This design was run with modified .lib files in place of the original ASAP7 PDK's. Gate delays, capacitances and power were changed (see the excerpt below), so these are not the results of the original ASAP7. The PDK's .lef, .gds and wire RC files are unchanged.

<file path="src/rtl/shift_add_mult_ctrl.sv">
// Sequential 16x16 unsigned shift-add multiplier: one shared 16-bit adder, 16 iterations,
// start/done handshake around a three-state controller.

module fulladder_16b (
  input  logic [15:0] a,
  input  logic [15:0] b,
  input  logic        cin,
  output logic [15:0] sum,
  output logic        cout
);
  assign {cout, sum} = {1'b0, a} + {1'b0, b} + {16'h0000, cin};
endmodule

module shift_add_mult_ctrl (
  input  logic        clk,
  input  logic        rst_n,
  input  logic        start,
  input  logic [15:0] multiplicand,
  input  logic [15:0] multiplier,
  output logic        ready,
  output logic        busy,
  output logic        done,
  output logic [31:0] product,
  output logic [1:0]  dbg_state
);
  localparam int WIDTH = 16;
  localparam int CNT_W = 5;

  // Handshake: start is only looked at while ready=1; the rising edge that sees
  // ready=1 and start=1 captures both operands. done is a one-cycle pulse and
  // product stays valid from that cycle until the next accepted start.

  typedef enum logic [1:0] {S_IDLE = 2'd0, S_CALC = 2'd1, S_DONE = 2'd2} state_t;

  state_t             r_state;
  state_t             w_next_state;
  logic [CNT_W-1:0]   r_count;
  logic [WIDTH-1:0]   r_acc_hi;
  logic [WIDTH-1:0]   r_acc_lo;
  logic [WIDTH-1:0]   r_mcand;
  logic [2*WIDTH-1:0] r_product;

  logic [WIDTH-1:0]   w_add_b;
  logic [WIDTH-1:0]   w_sum;
  logic               w_cout;
  logic [2*WIDTH-1:0] w_next_acc;
  logic               w_last_iter;

  assign w_add_b = r_acc_lo[0] ? r_mcand : '0;

  fulladder_16b u_adder (
    .a    (r_acc_hi),
    .b    (w_add_b),
    .cin  (1'b0),
    .sum  (w_sum),
    .cout (w_cout)
  );

  // Carry becomes the new MSB so nothing is lost; the old accumulator LSB drops out.
  assign w_next_acc  = {w_cout, w_sum, r_acc_lo[WIDTH-1:1]};
  assign w_last_iter = (r_count == CNT_W'(WIDTH - 1));

  always_ff @(posedge clk) begin
    if (!rst_n) begin
      r_state <= S_IDLE;
    end else begin
      r_state <= w_next_state;
    end
  end

  always_comb begin
    w_next_state = r_state;
    case (r_state)
      S_IDLE:  if (start) w_next_state = S_CALC;
      S_CALC:  if (w_last_iter) w_next_state = S_DONE;
      S_DONE:  w_next_state = S_IDLE;
      default: w_next_state = S_IDLE;
    endcase
  end

  always_ff @(posedge clk) begin
    if (!rst_n) begin
      r_count   <= '0;
      r_acc_hi  <= '0;
      r_acc_lo  <= '0;
      r_mcand   <= '0;
      r_product <= '0;
    end else begin
      case (r_state)
        S_IDLE: begin
          if (start) begin
            r_mcand  <= multiplicand;
            r_acc_lo <= multiplier;
            r_acc_hi <= '0;
            r_count  <= '0;
          end
        end
        S_CALC: begin
          {r_acc_hi, r_acc_lo} <= w_next_acc;
          r_count              <= r_count + 1'b1;
          if (w_last_iter) r_product <= w_next_acc;
        end
        default: ;
      endcase
    end
  end

  assign ready     = (r_state == S_IDLE);
  assign busy      = (r_state == S_CALC) || (r_state == S_DONE);
  assign done      = (r_state == S_DONE);
  assign product   = r_product;
  assign dbg_state = r_state;

endmodule
</file>
<file path="config.mk">
export PLATFORM = asap7
export DESIGN_NAME = shift_add_mult_ctrl
export DESIGN_NICKNAME = d
export VERILOG_FILES = /design/src/rtl/shift_add_mult_ctrl.sv
export SDC_FILE = /design/constraint.sdc
export NUM_CORES = 1
export LEC_CHECK = 0
export ABC_CLOCK_PERIOD_IN_PS = 655
export BC_NLDM_LIB_FILES = /design/modified/asap7sc7p5t_AO_RVT_FF_nldm_211120.lib /design/modified/asap7sc7p5t_INVBUF_RVT_FF_nldm_220122.lib /design/modified/asap7sc7p5t_OA_RVT_FF_nldm_211120.lib /design/modified/asap7sc7p5t_SIMPLE_RVT_FF_nldm_211120.lib /design/modified/asap7sc7p5t_SEQ_RVT_FF_nldm_220123.lib
export BUFFER_PORTS_ARGS = -buffer_cell BUFx2_ASAP7_75t_R
export CAP_MARGIN = 20
export CORE_ASPECT_RATIO = 1.75
export CORE_MARGIN = 2
export CORE_UTILIZATION = 43
export CORNER = BC
export CTS_BUF_LIST = BUFx4_ASAP7_75t_R
export DETAILED_ROUTE_END_ITERATION = 16
export PLACE_DENSITY = 0.61
export SYNTH_ARGS = -nofsm -noshare
export SYNTH_HDL_FRONTEND = slang
export SYNTH_SLANG_ARGS = --single-unit
</file>
<file path="constraint.sdc">
# times in ps, capacitances in fF
create_clock -name clk -period 655 [get_ports clk]
set_clock_uncertainty 20 [all_clocks]
set_input_delay 0 -clock clk [delete_from_list [all_inputs] [get_ports clk]]
set_output_delay 0 -clock clk [all_outputs]
set_load 2 [all_outputs]
</file>
<file path="asap7_excerpts/config.mk">
# Excerpt of asap7/config.mk
# A value set with ?= is a default, which the design's own settings replace.
export DONT_USE_CELLS          = *x1p*_ASAP7* *xp*_ASAP7*
export DONT_USE_CELLS          += SDF* ICG*
export PLACE_DENSITY ?= 0.60
export MIN_ROUTING_LAYER       ?= M2
export MIN_CLK_ROUTING_LAYER   ?= M4
export MAX_ROUTING_LAYER       ?= M7
</file>
<file path="asap7_excerpts/tech.lef">
# Excerpt of asap7/lef/asap7_tech_1x_201209.lef
LAYER M2
  TYPE ROUTING ;
  DIRECTION HORIZONTAL ;
  WIDTH 0.018 ;
  PITCH 0.045 0.036 ;
END M2
LAYER M3
  TYPE ROUTING ;
  DIRECTION VERTICAL ;
  PITCH 0.036 ;
  WIDTH 0.018 ;
END M3
LAYER M4
  TYPE ROUTING ;
  DIRECTION HORIZONTAL ;
  PITCH 0.048 ;
  WIDTH 0.024 ;
END M4
LAYER M5
  TYPE ROUTING ;
  DIRECTION VERTICAL ;
  PITCH 0.048 ;
  WIDTH 0.024 ;
END M5
LAYER M6
  TYPE ROUTING ;
  DIRECTION HORIZONTAL ;
  PITCH 0.064 ;
  WIDTH 0.032 ;
END M6
LAYER M7
  TYPE ROUTING ;
  DIRECTION VERTICAL ;
  PITCH 0.064 ;
  WIDTH 0.032 ;
  TYPE ROUTING ;
  DIRECTION VERTICAL ;
END M7
# Excerpt of asap7/lef/asap7sc7p5t_28_R_1x_220121a.lef
SITE asap7sc7p5t
  CLASS CORE ;
  SIZE 0.054 BY 0.270 ;
END asap7sc7p5t
</file>
<file path="asap7_excerpts/setRC.tcl">
# Excerpt of asap7/setRC.tcl
# kohm/um and fF/um, for estimates until the routed wires are extracted.
set_layer_rc -layer M2 -resistance 4.62311E-02 -capacitance 1.84542E-01
set_layer_rc -layer M3 -resistance 3.63251E-02 -capacitance 1.53955E-01
set_layer_rc -layer M4 -resistance 2.03083E-02 -capacitance 1.89434E-01
set_layer_rc -layer M5 -resistance 1.93005E-02 -capacitance 1.71593E-01
set_layer_rc -layer M6 -resistance 1.18619E-02 -capacitance 1.76146E-01
set_layer_rc -layer M7 -resistance 1.25311E-02 -capacitance 1.47030E-01
set_wire_rc -signal -resistance 3.23151E-02 -capacitance 1.73323E-01
set_wire_rc -clock -resistance 5.13971E-02 -capacitance 1.44549E-01
</file>
<file path="asap7_excerpts/modified/cells.lib">
/* modified .lib: these are not the original PDK's values */
/* An excerpt, not the whole library; the values are the modified ones that the flow read. It holds,
   for a selection of cell families, the type with the most total area after synthesis of run 1.
   Some cells of the worst setup path after synthesis of run 1 are included. Some of that path's
   arcs have their delay table, with only the index points near the path's slews and loads. Of an
   arc's conditions, only those that set its delay on the path are kept. The other tables are
   samples, cut to their first index points. Units and nominal conditions, the same in each file,
   are given once. Everything else is left out. */
/* /design/modified/asap7sc7p5t_AO_RVT_FF_nldm_211120.lib (modified) */
library (asap7sc7p5t_AO_RVT_FF_nldm_211120) {
  delay_model : table_lookup;
  capacitive_load_unit (1,ff);
  leakage_power_unit : "1pW";
  time_unit : "1ps";
  voltage_unit : "1V";
  nom_voltage : 0.77;
  lu_table_template (delay_template_7x7_x1) {
    variable_1 : input_net_transition;
    variable_2 : total_output_net_capacitance;
  }
  cell (AO21x1_ASAP7_75t_R) {
    area : 0.08748;
    leakage_power () {
      value : 182.074;
    }
    pin (Y) {
      direction : output;
      function : "(A1 * A2) + (B)";
    }
    pin (A1) {
      direction : input;
      capacitance : 0.874211;
      rise_capacitance : 0.874211;
      fall_capacitance : 0.862352;
    }
    pin (A2) {
      direction : input;
      capacitance : 0.894184;
      rise_capacitance : 0.894184;
      fall_capacitance : 0.893941;
    }
    pin (B) {
      direction : input;
      capacitance : 0.894593;
      rise_capacitance : 0.883813;
      fall_capacitance : 0.894593;
    }
  }
  cell (AO32x1_ASAP7_75t_R) {
    area : 0.11664;
    pin (Y) {
      direction : output;
      function : "(A1 * A2 * A3) + (B1 * B2)";
      timing () {
        related_pin : "B1";
        timing_sense : positive_unate;
        timing_type : combinational;
        when : "(A1 * A2 * !A3 * B2)";
        cell_rise (delay_template_7x7_x1) {
          index_1 ("5, 10");
          index_2 ("0.72, 1.44");
          values ( \
            "9.2581, 10.7872", \
            "10.0778, 11.6036" \
          );
        }
      }
    }
    pin (A1) {
      direction : input;
      capacitance : 0.783866;
      rise_capacitance : 0.776957;
      fall_capacitance : 0.783866;
    }
    pin (A2) {
      direction : input;
      capacitance : 0.662329;
      rise_capacitance : 0.662329;
      fall_capacitance : 0.657607;
    }
    pin (A3) {
      direction : input;
      capacitance : 0.729602;
      rise_capacitance : 0.729602;
      fall_capacitance : 0.724503;
    }
    pin (B1) {
      direction : input;
      capacitance : 0.685132;
      rise_capacitance : 0.684074;
      fall_capacitance : 0.685132;
    }
    pin (B2) {
      direction : input;
      capacitance : 0.624755;
      rise_capacitance : 0.624755;
      fall_capacitance : 0.617517;
    }
  }
}
/* /design/modified/asap7sc7p5t_INVBUF_RVT_FF_nldm_220122.lib (modified) */
library (asap7sc7p5t_INVBUF_RVT_FF_nldm_211120) {
  lu_table_template (delay_template_7x7_x1) {
    variable_1 : input_net_transition;
    variable_2 : total_output_net_capacitance;
  }
  cell (BUFx2_ASAP7_75t_R) {
    area : 0.0729;
    leakage_power () {
      value : 109.593;
    }
    pin (Y) {
      direction : output;
      function : "A";
    }
    pin (A) {
      direction : input;
      capacitance : 0.54819;
      rise_capacitance : 0.54819;
      fall_capacitance : 0.547871;
    }
  }
  cell (BUFx6f_ASAP7_75t_R) {
    area : 0.1458;
    pin (Y) {
      direction : output;
      function : "A";
      timing () {
        related_pin : "A";
        timing_sense : positive_unate;
        timing_type : combinational;
        cell_fall (delay_template_7x7_x1) {
          index_1 ("5, 10");
          index_2 ("2.88, 5.76, 11.52");
          values ( \
            "10.4959, 11.9637, 14.4303", \
            "12.0286, 13.4857, 15.9705" \
          );
        }
      }
    }
    pin (A) {
      direction : input;
      capacitance : 1.2665;
      rise_capacitance : 1.2665;
      fall_capacitance : 1.26314;
    }
  }
  cell (INVx1_ASAP7_75t_R) {
    area : 0.04374;
    leakage_power () {
      value : 46.9673;
    }
    pin (Y) {
      direction : output;
      function : "!A";
      timing () {
        related_pin : "A";
        timing_sense : negative_unate;
        timing_type : combinational;
        cell_fall (delay_template_7x7_x1) {
          index_1 ("20, 40, 80");
          index_2 ("0.72, 1.44, 2.88");
          values ( \
            "4.91132, 6.70573, 9.47687", \
            "6.17167, 8.59102, 12.3382", \
            "7.66003, 10.9065, 15.8539" \
          );
        }
      }
    }
    pin (A) {
      direction : input;
      capacitance : 0.806785;
      rise_capacitance : 0.80674;
      fall_capacitance : 0.806785;
    }
  }
}
/* /design/modified/asap7sc7p5t_OA_RVT_FF_nldm_211120.lib (modified) */
library (asap7sc7p5t_OA_RVT_FF_nldm_211120) {
  lu_table_template (delay_template_7x7_x1) {
    variable_1 : input_net_transition;
    variable_2 : total_output_net_capacitance;
  }
  power_lut_template (power_template_7x7_x1) {
    variable_1 : input_transition_time;
    variable_2 : total_output_net_capacitance;
  }
  cell (OA211x2_ASAP7_75t_R) {
    area : 0.11664;
    leakage_power () {
      value : 239.517;
    }
    pin (Y) {
      direction : output;
      function : "(A1 * B * C) + (A2 * B * C)";
      internal_power () {
        related_pin : "C";
        when : "(!A1 * A2 * B)";
        rise_power (power_template_7x7_x1) {
          index_1 ("5, 10, 20");
          index_2 ("1.44, 2.88");
          values ( \
            "0.304757, 0.312724", \
            "0.301931, 0.309629", \
            "0.298423, 0.304926" \
          );
        }
      }
    }
    pin (A1) {
      direction : input;
      capacitance : 0.790102;
      rise_capacitance : 0.783493;
      fall_capacitance : 0.790102;
    }
    pin (A2) {
      direction : input;
      capacitance : 0.832812;
      rise_capacitance : 0.832298;
      fall_capacitance : 0.832812;
    }
    pin (B) {
      direction : input;
      capacitance : 0.638045;
      rise_capacitance : 0.638045;
      fall_capacitance : 0.628225;
    }
    pin (C) {
      direction : input;
      capacitance : 0.653001;
      rise_capacitance : 0.653001;
      fall_capacitance : 0.641147;
    }
  }
  cell (OA21x2_ASAP7_75t_R) {
    area : 0.10206;
    pin (Y) {
      direction : output;
      function : "(A1 * B) + (A2 * B)";
      timing () {
        related_pin : "A2";
        timing_sense : positive_unate;
        timing_type : combinational;
        cell_fall (delay_template_7x7_x1) {
          index_1 ("5, 10");
          index_2 ("1.44, 2.88, 5.76");
          values ( \
            "12.1614, 13.9506, 16.9196", \
            "13.1673, 14.9198, 17.8861" \
          );
        }
      }
    }
    pin (A1) {
      direction : input;
      capacitance : 0.902801;
      rise_capacitance : 0.890775;
      fall_capacitance : 0.902801;
    }
    pin (A2) {
      direction : input;
      capacitance : 0.946795;
      rise_capacitance : 0.946795;
      fall_capacitance : 0.946695;
    }
    pin (B) {
      direction : input;
      capacitance : 0.929029;
      rise_capacitance : 0.929029;
      fall_capacitance : 0.918708;
    }
  }
}
/* /design/modified/asap7sc7p5t_SIMPLE_RVT_FF_nldm_211120.lib (modified) */
library (asap7sc7p5t_SIMPLE_RVT_FF_nldm_250407) {
  lu_table_template (delay_template_7x7) {
    variable_1 : input_net_transition;
    variable_2 : total_output_net_capacitance;
  }
  power_lut_template (power_template_7x7) {
    variable_1 : input_transition_time;
    variable_2 : total_output_net_capacitance;
  }
  cell (AND3x1_ASAP7_75t_R) {
    area : 0.08748;
    cell_leakage_power : 128.32;
    leakage_power () {
      value : 128.32;
    }
    pin (Y) {
      direction : output;
      function : "(A * B * C)";
      timing () {
        related_pin : "A";
        timing_sense : positive_unate;
        timing_type : combinational;
        cell_rise (delay_template_7x7) {
          index_1 ("5, 10, 20");
          index_2 ("0.72, 1.44, 2.88");
          values ( \
            "9.13961, 10.625, 13.1615", \
            "9.86824, 11.3454, 13.8779", \
            "11.3126, 12.7975, 15.338" \
          );
        }
      }
    }
    pin (A) {
      direction : input;
      capacitance : 0.712121;
      rise_capacitance : 0.71114;
      fall_capacitance : 0.712121;
    }
    pin (B) {
      direction : input;
      capacitance : 0.667567;
      rise_capacitance : 0.667567;
      fall_capacitance : 0.655391;
    }
    pin (C) {
      direction : input;
      capacitance : 0.703505;
      rise_capacitance : 0.703505;
      fall_capacitance : 0.690491;
    }
  }
  cell (FAx1_ASAP7_75t_R) {
    area : 0.20412;
    pin (CON) {
      direction : output;
      function : "(!A * !B) + (!A * !CI) + (!B * !CI)";
      timing () {
        related_pin : "CI";
        timing_sense : negative_unate;
        timing_type : combinational;
        when : "(!A * B)";
        cell_rise (delay_template_7x7) {
          index_1 ("10, 20");
          index_2 ("0.72, 1.44, 2.88, 5.76");
          values ( \
            "12.6652, 15.9864, 22.4681, 35.2035", \
            "15.2846, 18.5909, 25.0794, 37.8613" \
          );
        }
      }
    }
    pin (SN) {
      direction : output;
      function : "(A * B * !CI) + (A * !B * CI) + (!A * B * CI) + (!A * !B * !CI)";
    }
    pin (A) {
      direction : input;
      capacitance : 2.77886;
      rise_capacitance : 2.77886;
      fall_capacitance : 2.7763;
    }
    pin (B) {
      direction : input;
      capacitance : 3.04909;
      rise_capacitance : 3.04465;
      fall_capacitance : 3.04909;
    }
    pin (CI) {
      direction : input;
      capacitance : 2.24575;
      rise_capacitance : 2.24269;
      fall_capacitance : 2.24575;
    }
  }
  cell (MAJx2_ASAP7_75t_R) {
    area : 0.13122;
    cell_leakage_power : 174.746;
    leakage_power () {
      value : 174.746;
    }
    pin (Y) {
      direction : output;
      function : "(A * B) + (A * C) + (B * C)";
    }
    pin (A) {
      direction : input;
      capacitance : 0.897721;
      rise_capacitance : 0.897721;
      fall_capacitance : 0.897305;
    }
    pin (B) {
      direction : input;
      capacitance : 1.70095;
      rise_capacitance : 1.68592;
      fall_capacitance : 1.70095;
    }
    pin (C) {
      direction : input;
      capacitance : 1.4648;
      rise_capacitance : 1.46133;
      fall_capacitance : 1.4648;
    }
  }
  cell (NAND2x1_ASAP7_75t_R) {
    area : 0.08748;
    cell_leakage_power : 103.692;
    leakage_power () {
      value : 103.692;
    }
    pin (Y) {
      direction : output;
      function : "(!A) + (!B)";
      timing () {
        related_pin : "A";
        timing_sense : negative_unate;
        timing_type : combinational;
        cell_rise (delay_template_7x7) {
          index_1 ("5, 10");
          index_2 ("0.72, 1.44");
          values ( \
            "4.11012, 5.17132", \
            "4.97881, 6.04635" \
          );
        }
      }
    }
    pin (A) {
      direction : input;
      capacitance : 1.52136;
      rise_capacitance : 1.52136;
      fall_capacitance : 1.47389;
    }
    pin (B) {
      direction : input;
      capacitance : 1.52358;
      rise_capacitance : 1.52131;
      fall_capacitance : 1.52358;
    }
  }
  cell (NOR2x1_ASAP7_75t_R) {
    area : 0.08748;
    cell_leakage_power : 58.7173;
    leakage_power () {
      value : 58.7173;
    }
    pin (Y) {
      direction : output;
      function : "(!A * !B)";
      timing () {
        related_pin : "A";
        timing_sense : negative_unate;
        timing_type : combinational;
        cell_rise (delay_template_7x7) {
          index_1 ("5, 10, 20");
          index_2 ("0.72, 1.44, 2.88");
          values ( \
            "4.1873, 5.35312, 7.6333", \
            "4.93943, 6.14246, 8.43404", \
            "5.90842, 7.34275, 9.88908" \
          );
        }
      }
    }
    pin (A) {
      direction : input;
      capacitance : 1.06765;
      rise_capacitance : 1.0317;
      fall_capacitance : 1.06765;
    }
    pin (B) {
      direction : input;
      capacitance : 1.08211;
      rise_capacitance : 1.08211;
      fall_capacitance : 1.08019;
    }
  }
  cell (OR2x2_ASAP7_75t_R) {
    area : 0.08748;
    cell_leakage_power : 271.269;
    leakage_power () {
      value : 271.269;
    }
    pin (Y) {
      direction : output;
      function : "(A) + (B)";
    }
    pin (A) {
      direction : input;
      capacitance : 0.734872;
      rise_capacitance : 0.718734;
      fall_capacitance : 0.734872;
    }
    pin (B) {
      direction : input;
      capacitance : 0.732214;
      rise_capacitance : 0.732214;
      fall_capacitance : 0.731483;
    }
  }
  cell (OR3x1_ASAP7_75t_R) {
    area : 0.08748;
    pin (Y) {
      direction : output;
      function : "(A) + (B) + (C)";
      timing () {
        related_pin : "C";
        timing_sense : positive_unate;
        timing_type : combinational;
        cell_fall (delay_template_7x7) {
          index_1 ("10, 20");
          index_2 ("1.44, 2.88");
          values ( \
            "13.4552, 15.9249", \
            "14.4359, 16.9068" \
          );
        }
      }
    }
    pin (A) {
      direction : input;
      capacitance : 0.83673;
      rise_capacitance : 0.83673;
      fall_capacitance : 0.835158;
    }
    pin (B) {
      direction : input;
      capacitance : 0.784879;
      rise_capacitance : 0.769869;
      fall_capacitance : 0.784879;
    }
    pin (C) {
      direction : input;
      capacitance : 0.827223;
      rise_capacitance : 0.810449;
      fall_capacitance : 0.827223;
    }
  }
  cell (XNOR2x2_ASAP7_75t_R) {
    area : 0.16038;
    cell_leakage_power : 189.869;
    leakage_power () {
      value : 189.869;
    }
    pin (Y) {
      direction : output;
      function : "(A * B) + (!A * !B)";
      timing () {
        related_pin : "B";
        timing_sense : non_unate;
        timing_type : combinational;
        cell_rise (delay_template_7x7) {
          index_1 ("5, 10");
          index_2 ("1.44, 2.88, 5.76");
          values ( \
            "19.2664, 21.4258, 25.2847", \
            "20.6606, 22.8134, 26.6769" \
          );
        }
      }
      internal_power () {
        related_pin : "B";
        rise_power (power_template_7x7) {
          index_1 ("5, 10");
          index_2 ("1.44, 2.88");
          values ( \
            "1.30689, 1.32751", \
            "1.2944, 1.31379" \
          );
        }
      }
    }
    pin (A) {
      direction : input;
      capacitance : 1.37444;
      rise_capacitance : 1.3663;
      fall_capacitance : 1.37444;
    }
    pin (B) {
      direction : input;
      capacitance : 1.28821;
      rise_capacitance : 1.28821;
      fall_capacitance : 1.16614;
    }
  }
}
/* /design/modified/asap7sc7p5t_SEQ_RVT_FF_nldm_220123.lib (modified) */
library (asap7sc7p5t_SEQ_RVT_FF_nldm_220123) {
  lu_table_template (delay_template_7x7) {
    variable_1 : input_net_transition;
    variable_2 : total_output_net_capacitance;
  }
  power_lut_template (passive_power_template_7x1) {
    variable_1 : input_transition_time;
  }
  cell (DFFHQNx1_ASAP7_75t_R) {
    area : 0.2916;
    leakage_power () {
      value : 197.414;
    }
    pin (QN) {
      direction : output;
      function : "IQN";
      timing () {
        related_pin : "CLK";
        timing_sense : non_unate;
        timing_type : rising_edge;
        cell_fall (delay_template_7x7) {
          index_1 ("5, 10");
          index_2 ("0.72, 1.44, 2.88");
          values ( \
            "18.0438, 20.0418, 23.2767", \
            "18.8978, 20.8976, 24.1332" \
          );
        }
      }
    }
    pin (CLK) {
      direction : input;
      capacitance : 0.52723;
      rise_capacitance : 0.522623;
      fall_capacitance : 0.52723;
      internal_power () {
        when : "(!D * !QN)";
        fall_power (passive_power_template_7x1) {
          index_1 ("5, 10");
          values ( \
            "0.810231, 0.803691" \
          );
        }
      }
    }
    pin (D) {
      direction : input;
      capacitance : 0.627563;
      rise_capacitance : 0.627563;
      fall_capacitance : 0.625449;
    }
    ff (IQN,IQNN) {
      clocked_on : "CLK";
      next_state : "!D";
    }
  }
}
</file>
Results with the modified .lib:
# Cells and area after synthesis of run 1, for the excerpt's cell types
# cell count total_area_um2
set synth_cell_usage {}
lappend synth_cell_usage {DFFHQNx1 87 25.369}
lappend synth_cell_usage {OA211x2 58 6.765}
lappend synth_cell_usage {XNOR2x2 27 4.330}
lappend synth_cell_usage {NAND2x1 46 4.024}
lappend synth_cell_usage {BUFx2 47 3.426}
lappend synth_cell_usage {AO21x1 36 3.149}
lappend synth_cell_usage {INVx1 71 3.106}
lappend synth_cell_usage {OR2x2 28 2.449}
lappend synth_cell_usage {AND3x1 22 1.925}
lappend synth_cell_usage {OR3x1 22 1.925}
lappend synth_cell_usage {NOR2x1 19 1.662}
lappend synth_cell_usage {AO32x1 13 1.516}
lappend synth_cell_usage {MAJx2 11 1.443}
lappend synth_cell_usage {OA21x2 14 1.429}
lappend synth_cell_usage {BUFx6f 2 0.292}
lappend synth_cell_usage {FAx1 1 0.204}
lappend synth_cell_usage {{types not in the excerpt (19)} 114 14.463}
lappend synth_cell_usage {{all cells} 618 77.478}

# Slew, load and delay along the worst setup path after synthesis of run 1
# OpenSTA, ideal clock, no wires.
dict set report synth_path_start {
  path_kind {register -> register}
  launch_clock_arrival_ps 0.0
}
# cell arc edges in_slew_ps output_load_fF cell_delay_ps t_out_ps
set synth_path_arcs {}
lappend synth_path_arcs {DFFHQNx1 {CLK -> QN} {rise -> fall} 0.0 1.26 18.7 18.7}
lappend synth_path_arcs {BUFx6f {A -> Y} {fall -> fall} 9.1 6.26 13.4 32.1}
lappend synth_path_arcs {BUFx12f {A -> Y} {fall -> fall} 7.9 10.40 13.1 45.2}
lappend synth_path_arcs {BUFx4f {A -> Y} {fall -> fall} 7.9 10.33 17.1 62.3}
lappend synth_path_arcs {BUFx4f {A -> Y} {fall -> fall} 14.5 12.58 20.2 82.5}
lappend synth_path_arcs {OR3x1 {C -> Y} {fall -> fall} 17.1 2.85 16.6 99.1}
lappend synth_path_arcs {FAx1 {CI -> CON} {fall -> rise} 10.9 2.09 19.2 118.3}
lappend synth_path_arcs {INVx1 {A -> Y} {rise -> fall} 34.0 2.32 10.1 128.4}
lappend synth_path_arcs {OR2x2 {B -> Y} {fall -> fall} 12.5 1.46 10.7 139.2}
lappend synth_path_arcs {MAJx2 {C -> Y} {fall -> fall} 4.8 0.95 15.8 154.9}
lappend synth_path_arcs {OA21x2 {A2 -> Y} {fall -> fall} 6.5 2.27 13.5 168.4}
lappend synth_path_arcs {OA22x2 {A1 -> Y} {fall -> fall} 7.3 4.87 17.1 185.5}
lappend synth_path_arcs {OA21x2 {A1 -> Y} {fall -> fall} 12.2 1.17 13.0 198.5}
lappend synth_path_arcs {XNOR2x2 {B -> Y} {fall -> rise} 5.4 1.58 19.6 218.1}
lappend synth_path_arcs {AO32x1 {B1 -> Y} {rise -> rise} 8.9 0.63 9.7 227.8}
dict set report synth_capture {
  arrival_ps 227.8
  required_ps 626.6
  slack_ps 398.9
}

Results with the modified .lib:
==> metrics.md, run 1 <==
| Metric | Value |
|---|---|
| Clock latency on the worst-skew pair | `44 ps` |
| Slew of the pin with the lowest slew margin | `~200 ps` |
| Final number of hold-violating endpoints | `0` |
| Sequential element share of the synthesized area | `about a third` |
| Slowest stage cell on the critical path | `BUFx3` |
| Required @ worst endpoint | `673 ps` |
| Mean cell area of the mapped netlist | `between 0.1 and 0.15 um2` |
| Synthesized cell area | `just under 80 um2` |
| Worst-path fanout max | `59` |
| Total number of placement rows | `65` |
| Total wire length | `between 1.5 and 2 mm` |
| Final Slew Violations | `0` |
| Residual DRC count | `0` |
| Maximum number of pins on one net before global-route repair | `79` |
| Final #Nets | `around 830` |
| Cell count after synthesis | `between 600 and 700` |
| Distinct cells, synth | `35` |
| Top post-synthesis cells by area | `DFFHQNx1 (33%), OA211x2 (8.7%), XNOR2x2 (5.6%)` |
| Die Height | `roughly 22 um` |
| Portion of total power attributed to combinational logic | `roughly a fifth` |
| CTS H-tree lvls | `3` |
| Net switching power | `approximately 0.13 mW` |
| Detailed-route vias per instance | `about 6.4` |
| GR Overflow Total | `0` |
| Die boundary width | `14.1 um` |
| Multi-input gate area in the final layout | `between 40 and 50 um2` |
| Critical path endpoint category | `register` |
| Final instance area | `around 95 um2` |
| Clock transition at the register clock pins on the worst setup and hold paths after CTS | `19 ps` |
| Clock tree buffer depth | `2` |
| TritonCTS Sinks | `a little under 90` |
| Ordered list of cells on the worst path | `BUFx3 -> OR3x1 -> FAx1 -> INVx1 -> OR2x2 -> MAJx2 -> OA21x2 -> OA22x2 -> OA21x2 -> XNOR2x2 -> AO32x1` |
| Top cell type by total area after synthesis | `DFFHQNx1` |
| Main synth FF type | `DFFHQNx1` |
| Crit share post-route | `between 30% and 40%` |
| Average wire per cell in the routed design | `1.87 um` |
| VDD IR-drop max | `a little under 2 mV` |
| Max frequency | `~4000 MHz` |
| Initial core utilization | `44.0%` |
| Post-route antenna net violation count | `0` |
| Share of power burned in the clock network | `about 25%` |
| Core box area | `roughly 180 um2` |
| Total vias in the final route | `5959` |
| Clock root cell | `BUFx4` |
| Flops & latches, synth | `87` |
| DRC violation total after the first TritonRoute iteration | `between 150 and 200` |
| Switching Fraction | `about 29%` |
| Startpoint kind of the worst setup timing path | `register` |
| Worst hold path class | `input port to register` |
| TritonCTS clock tree | `done` |
| Final critical-path required period | `251 ps` |
| Arrival time at the worst endpoint | `269 ps` |
| Die area | `about 310 um2` |
| Lkg Pwr | `between 90 and 100 nW` |
| Worst Hold Margin | `between 2 and 3 ps` |
| Share of power burned in registers | `between 50% and 60%` |
| Power per cell area | `approximately 4800 nW/um2` |
| Instance area after placement | `around 82 um2` |
| Category of the critical setup timing path | `register to register` |
| Post-DP HPWL | `around 1.2 mm` |
| Synthesis-to-finish area growth | `22.0%` |
| Wire length of the first global-routing pass | `between 2 and 3 mm` |
| Status | `complete, no violations` |
| Detailed-routing iteration count for the pre-antenna-repair pass | `3` |
| Synthesis warning total | `1` |
| Via count of the first global-routing pass | `around 5.7k` |
| Number of buffers created by CTS | `9` |
| Number of ports placed on the die boundary | `72` |
| Fraction of post-synthesis cell area in the top cell type by area | `between 30% and 40%` |
| Sequential standard cell area | `25.4 um2` |
| Setup repair after global routing missed its margin | `no` |
| Share of layout cells above drive strength 1 | `51.4%` |
| Global placer's final weighted congestion | `approximately 0.55` |
| Worst path most repeated cell | `OA21x2` |
| Kind of cell adding the most delay to the critical path | `compound AO/OA/AOI/OAI gates` |
| Worst relative slew slack | `a little under two fifths` |
| Number of maximum-capacitance constraint violations | `0` |
| Critical path buffers and inverters | `2` |
| Proportion of synthesized flip-flops having asynchronous set or reset | `0%` |
| Sum of negative setup slack | `0 ps` |
| Number of filler instances in the final layout | `between 900 and 1k` |
| Synthesized netlist net count | `654` |
| Final setup violating endpoints | `0` |
| Number of port buffers | `roughly 70` |
| Total Routing Usage GR | `roughly 6.7%` |
| Maximum single-stage delay on the critical path | `39 ps` |
| Cell-internal power | `between 0.3 and 0.4 mW` |
| Final antenna diode count | `0` |
power by group through the flow:
stage                     Combinational (mW)  Clock [mW]  Sequential, mW
final                                 0.0942       0.114           0.247
after floorplan                       0.0728           0           0.245
after global routing                  0.0980       0.123           0.247
after detailed placement              0.0680           0           0.255
after CTS                             0.0937       0.117           0.247
after global placement                0.0656           0           0.255
repair_timing:
action	in CTS	in global routing
gates resized for setup	0	0
setup buffers	0	0
hold endpoints to repair	33	1
hold buffers	150	1
final cells by class:
cell class	instances	share of cell area, %
tap	130	4.01
timing repair buffer	226	18.2
sequential	87	26.8
multi-input combinational	396	46.2
clock inverter	7	0.478
clock buffer	9	0.971
inverter	71	3.28
cell usage in the layout (no fill, tap or decap), types with 2 or more instances in the layout:
master    netlist  routed
OR5x1           6       6
INVx2           0       3
AO21x1         36      36
AO221x1         3       3
OR4x1          12      12
BUFx16f         0       3
OA211x2        58      58
MAJx2          11      11
AND4x1          5       5
NOR2x1         19      19
AND3x1         22      22
AO211x2         2       2
OR3x1          22      22
OAI21x1         5       5
AOI21x1        13      13
OR2x2          28      28
XNOR2x1         8       8
AO221x2         2       2
INVx1          71      72
AO32x1         13      13
AOI211x1       15      15
INVx3           0       2
XNOR2x2        27      27
AO31x2          2       2
AND2x2         20      20
BUFx4           0       9
OA22x2          3       3
DFFHQNx1       87      87
OA21x2         14      14
BUFx2          47     222
NAND2x1        46      46
registers in the layout, indices dropped and copies added, names as in the netlist:
| name | cells |
|---|---|
| r_acc_lo | 16 |
| r_acc_hi | 16 |
| product | 32 |
| dbg_state | 2 |
| r_count | 5 |
| r_mcand | 16 |
worst register-to-register path: cells and delay by family, from the launching register on:
family,cells,stage delay (ps)
and+or+nand+nor,2,42
AOI/OAI and AO/OA,4,57
xor gates and xnor gates,1,20
adders and majority gates,2,37
buffers and inverters,2,50
DFF,1,20
stage by stage:
step | setup slack [ps] | instances | util, % | power, mW
after floorplan | 399 | 618 | - | 0.318
after global placement | 394 | 756 | 46.1 | 0.321
after detailed placement | 392 | 759 | 46.6 | 0.323
after CTS | 393 | 925 | 53.6 | 0.458
after global routing | 393 | 926 | 53.6 | 0.468
final | 404 | 926 | 53.6 | 0.456
cells in the mapped netlist, types with 3 or more instances:
cell and instances:
BUFx2 47, OA211x2 58, OR2x2 28, MAJx2 11, AOI211x1 15, OR4x1 12, OR3x1 22, AO21x1 36
DFFHQNx1 87, NOR2x1 19, INVx1 71, OA21x2 14, AND3x1 22, AOI21x1 13, BUFx4f 4, BUFx3 10
XNOR2x2 27, OR5x1 6, AO221x1 3, OAI21x1 5, AND4x1 5, NAND2x1 46, XNOR2x1 8, OA22x2 3
AO32x1 13, AND2x2 20
per-layer routing:
metal	track usage, %	routed length (um)	vias up
M5	1.99	46	0
M1	-	-	2450
M6	0	0	0
M3	15.5	953	200
M7	0	0	-
M2	13.3	639	3264
M4	1.47	89	45
path summary, 6_finish.rpt:
kind,start,end,slack (ps),depth (start not counted)
worst max-delay path,r_acc_lo[0],r_acc_hi[7],404,11
worst min-delay path,multiplier[6],r_acc_lo[6],3,8
worst max register to register,r_acc_lo[0],r_acc_hi[7],404,11
worst min register to register,r_acc_lo[1],r_acc_lo[1],5,1
cells by family after synthesis:
family / Yosys count / share of synthesized area, %
fa+ha+maj: 12 / 2.13
flops: 87 / 32.7
buf+inv: 135 / 10.9
simple gates: 180 / 20.9
compound gates: 169 / 26.0
xor+xnor: 35 / 7.40
Power figures use the tool's default switching activity.
==> run 2, diff against run 1 <==
--- a/config.mk
+++ b/config.mk
@@ -5,7 +5,7 @@
 export SDC_FILE = /design/constraint.sdc
 export NUM_CORES = 1
 export LEC_CHECK = 0
-export ABC_CLOCK_PERIOD_IN_PS = 655
+export ABC_CLOCK_PERIOD_IN_PS = 220
 export BC_NLDM_LIB_FILES = /design/modified/asap7sc7p5t_AO_RVT_FF_nldm_211120.lib /design/modified/asap7sc7p5t_INVBUF_RVT_FF_nldm_220122.lib /design/modified/asap7sc7p5t_OA_RVT_FF_nldm_211120.lib /design/modified/asap7sc7p5t_SIMPLE_RVT_FF_nldm_211120.lib /design/modified/asap7sc7p5t_SEQ_RVT_FF_nldm_220123.lib
 export BUFFER_PORTS_ARGS = -buffer_cell BUFx2_ASAP7_75t_R
 export CAP_MARGIN = 20
@@ -15,7 +15,7 @@
 export CORNER = BC
 export CTS_BUF_LIST = BUFx4_ASAP7_75t_R
 export DETAILED_ROUTE_END_ITERATION = 16
-export PLACE_DENSITY = 0.61
+export PLACE_DENSITY = 0.63
 export SYNTH_ARGS = -nofsm -noshare
 export SYNTH_HDL_FRONTEND = slang
 export SYNTH_SLANG_ARGS = --single-unit
==> constraint.sdc (replaced) <==
# times in ps, capacitances in fF
create_clock -name clk -period 220 [get_ports clk]
set_clock_uncertainty 20 [all_clocks]
set_input_delay 0 -clock clk [delete_from_list [all_inputs] [get_ports clk]]
set_output_delay 0 -clock clk [all_outputs]
set_load 2 [all_outputs]
Results with the modified .lib:
==> run 2 against run 1 <==
  * Final area is 2.2% higher
  * Highest routed layer unchanged
  * Clock-buffer cell count unchanged
  * Largest cell class unchanged
  * Clock power rose to 3.1 times the previous value
==> metrics.md, run 2 (synthesis results as in run 1) <==
| Metric | Value |
|---|---|
| Via count of the first global-routing pass | `5800 (+1.8%)` |
| Category of the critical setup timing path | `register to register` |
| Wire length of the first global-routing pass | `2.81 mm (+2.9%)` |
| Status | `complete, no violations` |
| Max frequency | `4690 MHz (+18%)` |
| Power per cell area | `14400 nW/um2 (+200%)` |
| Commonest non-fill, non-tap cell in the layout | `BUFx2` |
| Number of resized instances in the post-cts repair step | `0 (unchanged)` |
| Number of filler instances in the final layout | `939 (-1.5%)` |
| Cell-internal power | `0.977 mW (+200%)` |
| Worst-path fanout max | `40 (-32%)` |
| DRC violation total after the first TritonRoute iteration | `119 (-24%)` |
| Detailed-routing iteration count for the pre-antenna-repair pass | `4 (+1)` |
| Final antenna diode count | `0 (unchanged)` |
| Clock root cell | `BUFx4` |
| Post-route antenna net violation count | `0 (unchanged)` |
| Post-DP HPWL | `1.23 mm (+4.6%)` |
| Slew of the pin with the lowest slew margin | `102 ps (-98.1 ps)` |
| Worst relative slew slack | `68.0% (+31 points)` |
| Lkg Pwr | `102 nW (+2.2%)` |
| Total vias in the final route | `6161 (+3.4%)` |
| Pre-CTS WS | `7.92 ps (-384 ps)` |
| CTS H-tree lvls | `3 (unchanged)` |
| Total Routing Usage GR | `6.89% (+0.14 points)` |
| TritonCTS clock tree | `done` |
| Switching Fraction | `29.5% (+0.74 points)` |
| TritonCTS Sinks | `87 (unchanged)` |
| Final number of hold-violating endpoints | `0 (unchanged)` |
| GR Overflow Total | `0 (unchanged)` |
| Residual DRC count | `0 (unchanged)` |
| Portion of total power attributed to combinational logic | `21.2% (+0.5 points)` |
| Required @ worst endpoint | `243 ps (-430 ps)` |
| Average wire per cell in the routed design | `1.86 um (-0.29%)` |
| Detailed-route vias per instance | `6.45 (+0.25%)` |
| VDD IR-drop max | `6.26 mV (+220%)` |
| Number of ports placed on the die boundary | `72 (unchanged)` |
| Number of port buffers | `71 (unchanged)` |
| Synthesis-to-finish area growth | `24.7%` |
| Share of power burned in the clock network | `25.9% (+0.8 points)` |
| Clock latency on the worst-skew pair | `44 ps (about the same)` |
| Die Height | `21.8 um (unchanged)` |
| Share of power burned in registers | `52.9% (-1.3 points)` |
| Commonest cells after routing, fill and taps aside | `BUFx2 (238), DFFHQNx1 (87), INVx1 (71), OA211x2 (58), NAND2x1 (46)` |
| Total wire length | `1.78 mm (+2.8%)` |
| Sequential standard cell area | `25.4 um2 (unchanged)` |
| Share of layout cells above drive strength 1 | `53.2% (+1.8 points)` |
| Initial core utilization | `44.0% (unchanged)` |
| Number of maximum-capacitance constraint violations | `0 (unchanged)` |
| Die area | `308 um2 (unchanged)` |
| Clock transition at the register clock pins on the worst setup and hold paths after CTS | `20 ps (about the same)` |
| Total number of placement rows | `65 (unchanged)` |
| Maximum number of pins on one net before global-route repair | `72 (-8.9%)` |
| Final critical-path required period | `213 ps (-37.6 ps)` |
| Final setup violating endpoints | `0 (unchanged)` |
| Critical path endpoint category | `register` |
| Setup Fix Bufs, Post-CTS | `0 (unchanged)` |
| Final Slew Violations | `0 (unchanged)` |
| Core box area | `176 um2 (unchanged)` |
| Multi-input gate area in the final layout | `43.7 um2 (unchanged)` |
| Number of flip-flops under the largest register name | `32 (unchanged)` |
| Net switching power | `0.410 mW (+210%)` |
| Number of buffers created by CTS | `9 (unchanged)` |
| Number of buffers inserted for hold repair after clock tree synthesis | `159 (+6.0%)` |
| Arrival time at the worst endpoint | `236 ps (-33 ps)` |
| Startpoint kind of the worst setup timing path | `register` |
| Crit share post-route | `96.8% (+59 points)` |
| Final Core Density | `54.8% (+1.2 points)` |
| Setup repair after global routing missed its margin | `no` |
| Final critical-path setup slack | `6.96 ps (-397 ps)` |
| Final #Nets | `856 (+3.5%)` |
| Global placer's final weighted congestion | `0.562 (+2.9%)` |
| Clock tree buffer depth | `2 (unchanged)` |
| Worst hold path class | `input port to register` |
| Die boundary width | `14.1 um (unchanged)` |
run 2: changes by cell type in the layout (fill, tap and decap cells not counted), sizes merged:
| cell | change |
|---|---|
| BUF | +29 |
run 2: worst max-delay path: stages (launching register included):
cell,delay [ps]
DFFHQNx1,31
BUFx6f,24
BUFx6f,28
NOR2x1,7
XNOR2x2,29
NAND2x1,9
OR2x2,9
OA211x2,18
NOR2x1,6
AO221x2,13
run 2: power groups by stage:
stage	Sequential (mW)	Combinational (mW)	Clock, mW
finish	0.733	0.294	0.359
global route	0.735	0.305	0.380
CTS	0.734	0.289	0.364
detailed placement	0.759	0.206	0
global placement	0.758	0.205	0
floorplan	0.730	0.221	0
run 2: path summary, 6_finish.rpt:
kind | from | to | slack [ps] | cells past startpoint
max reg2reg | r_acc_lo[0] | product[29] | 7 | 9
max | r_acc_lo[0] | product[29] | 7 | 9
min | start | r_mcand[4] | 0.8 | 6
min reg2reg | product[25] | product[25] | 9 | 3
run 2: per-stage QoR:
step | hold slack (ps) | std cells | power [mW] | TNS (ps) | cell area, um2
2_1_floorplan | -10.8 | 618 | 0.951 | -267 | 77.8
3_3_place_gp | -0.425 | 772 | 0.964 | 0 | 83.0
3_5_place_dp | -0.374 | 772 | 0.965 | 0 | 83.0
4_1_cts | -15.8 | 947 | 1.39 | 0 | 96.0
5_1_grt | 1.36 | 955 | 1.42 | 0 | 96.6
6_report | 0.751 | 955 | 1.39 | 0 | 96.6
run 2: final cells by class:
type	instances	area share, %
clock buffer	9	0.951
inverter	71	3.22
timing repair buffer	255	19.9
tap	130	3.92
sequential	87	26.3
clock inverter	7	0.558
multi-input combinational	396	45.2
run 2: per-layer routing:
layer  vias to the layer above  wire length (um)  GRT usage, %  share of wire (%)
M1                        2510                 -             -                  -
M6                           0                 0             0                  0
M2                        3334               629          13.7                 35
M3                         273               987          15.7                 56
M7                           -                 0             0                  0
M4                          44               120          1.66                6.7
M5                           0                41          1.93                2.3
==> run 3, diff against run 2 <==
--- a/config.mk
+++ b/config.mk
@@ -9,7 +9,7 @@
 export BC_NLDM_LIB_FILES = /design/modified/asap7sc7p5t_AO_RVT_FF_nldm_211120.lib /design/modified/asap7sc7p5t_INVBUF_RVT_FF_nldm_220122.lib /design/modified/asap7sc7p5t_OA_RVT_FF_nldm_211120.lib /design/modified/asap7sc7p5t_SIMPLE_RVT_FF_nldm_211120.lib /design/modified/asap7sc7p5t_SEQ_RVT_FF_nldm_220123.lib
 export BUFFER_PORTS_ARGS = -buffer_cell BUFx2_ASAP7_75t_R
 export CAP_MARGIN = 20
-export CORE_ASPECT_RATIO = 1.75
+export CORE_ASPECT_RATIO = 0.7
 export CORE_MARGIN = 2
 export CORE_UTILIZATION = 43
 export CORNER = BC
Results with the modified .lib:
==> run 3 against run 2 <==
  * Clock-buffer cell count is the same
  * Die area shrank 0.81%
  * Wire length shrank 0.39%
  * Via count grew 1.0%
  * Cell count shrank 5.8%
  * Hold slack gained 0.29 ps
  * Clock power shrank 8.1%
  * Sequential share of layout area grew 0.55 points
  * Sequential cell count is the same
  * Final area shrank 2.0%
  * Core utilization shrank 1.3 points
  * Register-to-register slack is essentially flat
  * Largest power group unchanged
==> metrics.md, run 3 (synthesis results as in run 1) <==
| Metric | Value |
|---|---|
| Status | `complete, no violations` |
| R2R Path Start | `r_acc_lo[0]` |
| TritonCTS clock tree | `done` |
| Wire length of the first global-routing pass | `2.79 mm (-0.50%)` |
| DR WL M4 | `161 um (+34%)` |
| Clock root cell | `BUFx4` |
| Maximum number of pins on one net before global-route repair | `41 (-43%)` |
| Power per cell area | `14400 nW/um2 (about the same)` |
| Final setup violating endpoints | `0 (unchanged)` |
| Setup Fix Bufs, Post-CTS | `0 (unchanged)` |
| Worst Hold Margin | `1.04 ps (+0.290 ps)` |
| Total vias in the final route | `6224 (+1.0%)` |
| Share of layout cells above drive strength 1 | `52.7% (-0.52 points)` |
| Via count of the first global-routing pass | `5721 (-1.4%)` |
| Wire length on M2 | `717 um (+14%)` |
| Switching Fraction | `28.6% (-0.91 points)` |
| Number of port buffers | `71 (unchanged)` |
| Total wire length | `1.77 mm (-0.39%)` |
| VDD IR-drop max | `5.30 mV (-15%)` |
| Final standard cell count with taps included and fillers excluded | `900 (-5.8%)` |
| Critical path endpoint category | `register` |
| Slew of the pin with the lowest slew margin | `114 ps (+11.7 ps)` |
| Max frequency | `4690 MHz (-0.14%)` |
| Average wire per cell in the routed design | `1.97 um (+5.7%)` |
| Final #Nets | `851 (-0.58%)` |
| Number of buffers created by CTS | `9 (unchanged)` |
| Worst hold path class | `input port to register` |
| Number of maximum-capacitance constraint violations | `0 (unchanged)` |
| Total number of placement rows | `41 (-37%)` |
| Crit share post-route | `97.0% (+0.14 points)` |
| Cell-internal power | `0.969 mW (-0.80%)` |
| Startpoint of the most critical hold path | `start` |
| Number of filler instances in the final layout | `913 (-2.8%)` |
| Final Slew Violations | `0 (unchanged)` |
| Detailed-route vias per instance | `6.92 (+7.2%)` |
| Total placed cells including tap cells | `726 (-6.0%)` |
| Share of power burned in registers | `54.1% (+1.2 points)` |
| Number of ports placed on the die boundary | `72 (unchanged)` |
| Sequential standard cell area | `25.4 um2 (unchanged)` |
| Detailed-routing iteration count for the pre-antenna-repair pass | `4 (unchanged)` |
| Multi-input gate area in the final layout | `43.7 um2 (unchanged)` |
| Number of flip-flops under the largest register name | `32 (unchanged)` |
| Post-route antenna net violation count | `0 (unchanged)` |
| Clock transition at the register clock pins on the worst setup and hold paths after CTS | `19 ps (about the same)` |
| Commonest cells after routing, fill and taps aside | `BUFx2 (231), DFFHQNx1 (87), INVx1 (72), OA211x2 (58), NAND2x1 (46)` |
| Final antenna diode count | `0 (unchanged)` |
| Residual DRC count | `0 (unchanged)` |
| Die area | `305 um2 (-0.81%)` |
| Final Core Density | `53.5% (-1.3 points)` |
| Startpoint kind of the worst setup timing path | `register` |
| Core box area | `177 um2 (+0.38%)` |
| GR Overflow Total | `0 (unchanged)` |
| Initial core utilization | `43.8% (-0.17 points)` |
| Share of power burned in the clock network | `24.3% (-1.6 points)` |
| DRC violation total after the first TritonRoute iteration | `185 (+55%)` |
| M3 routed wirelength | `821 um (-17%)` |
| Arrival time at the worst endpoint | `234 ps (-2 ps)` |
| Clock tree buffer depth | `2 (unchanged)` |
| Synthesis-to-finish area growth | `22.1%` |
| Post-DP HPWL | `1.20 mm (-2.3%)` |
| Setup repair after global routing missed its margin | `no` |
| Portion of total power attributed to combinational logic | `21.6% (+0.4 points)` |
| Final number of hold-violating endpoints | `0 (unchanged)` |
| Clock latency on the worst-skew pair | `44 ps (about the same)` |
| Worst relative slew slack | `64.4% (-3.7 points)` |
| Die boundary width | `20.0 um (+42%)` |
| Net switching power | `0.389 mW (-5.1%)` |
| Beginning of the critical path | `r_acc_lo[0]` |
| Global placer's final weighted congestion | `0.581 (+3.3%)` |
| CTS H-tree lvls | `3 (unchanged)` |
| Worst-path fanout max | `5 (-88%)` |
| Die Height | `15.2 um (-30%)` |
| Lkg Pwr | `101 nW (-0.36%)` |
| Required @ worst endpoint | `240 ps (-2 ps)` |
| Commonest non-fill, non-tap cell in the layout | `BUFx2` |
| Total Routing Usage GR | `6.92% (+0.032 points)` |
| Category of the critical setup timing path | `register to register` |
| Final critical-path required period | `213 ps (+0.300 ps)` |
| TritonCTS Sinks | `87 (unchanged)` |
-- run 3: repair_timing --
action,in CTS,in global routing
hold buffers,150,10
hold endpoints to repair,62,5
gates resized for setup,0,0
-- run 3: cell type report --
class | count | area share, %
repair buffers | 250 | 19.9
inverters | 71 | 3.28
flip-flops and latches | 87 | 26.8
clock inverters | 5 | 0.324
well taps | 82 | 2.53
clock buffers | 9 | 0.971
multi-input cells | 396 | 46.2
-- run 3: final timing paths --
kind | cells past startpoint | to | slack (ps)
worst max-delay path | 10 | r_acc_hi[11] | 7
worst min register to register | 1 | r_acc_lo[3] | 5
worst min-delay path | 5 | r_mcand[13] | 1
worst max register to register | 10 | r_acc_hi[11] | 7
-- run 3: critical path, cell delays in order, from the launching register on --
cell and delay, ps:
DFFHQNx1 31, OR3x1 19, FAx1 22, INVx1 11
OR2x2 11, MAJx2 16, OA21x2 13, OA22x2 18
OA21x2 17, XNOR2x1 16, AO32x1 12
-- run 3: through the flow --
stage                     setup slack [ps]  area, um2  total power [mW]  setup TNS (ps)
final                                 6.66       94.6              1.36               0
after global routing                  2.78       94.6              1.39               0
after detailed placement              7.81       81.7             0.967               0
after CTS                             8.49       93.9              1.35               0
after floorplan                      -28.0       77.8             0.951            -267
after global placement                10.7       81.7             0.966               0
-- run 3: layer usage --
layer | part of all wire, % | vias to the layer above | global-route usage, %
M1 | - | 2498 | -
M2 | 40 | 3349 | 15.5
M3 | 46 | 312 | 13.3
M4 | 9.1 | 65 | 2.86
M5 | 4.0 | 0 | 2.05
M6 | 0 | 0 | 0
M7 | 0 | - | 0
-- run 3: power by group through the flow --
stage,Sequential [mW],Combinational [mW],Clock [mW]
detailed placement,0.758,0.209,0
global route,0.736,0.304,0.347
floorplan,0.730,0.221,0
CTS,0.734,0.286,0.332
finish,0.735,0.294,0.330
global placement,0.758,0.208,0
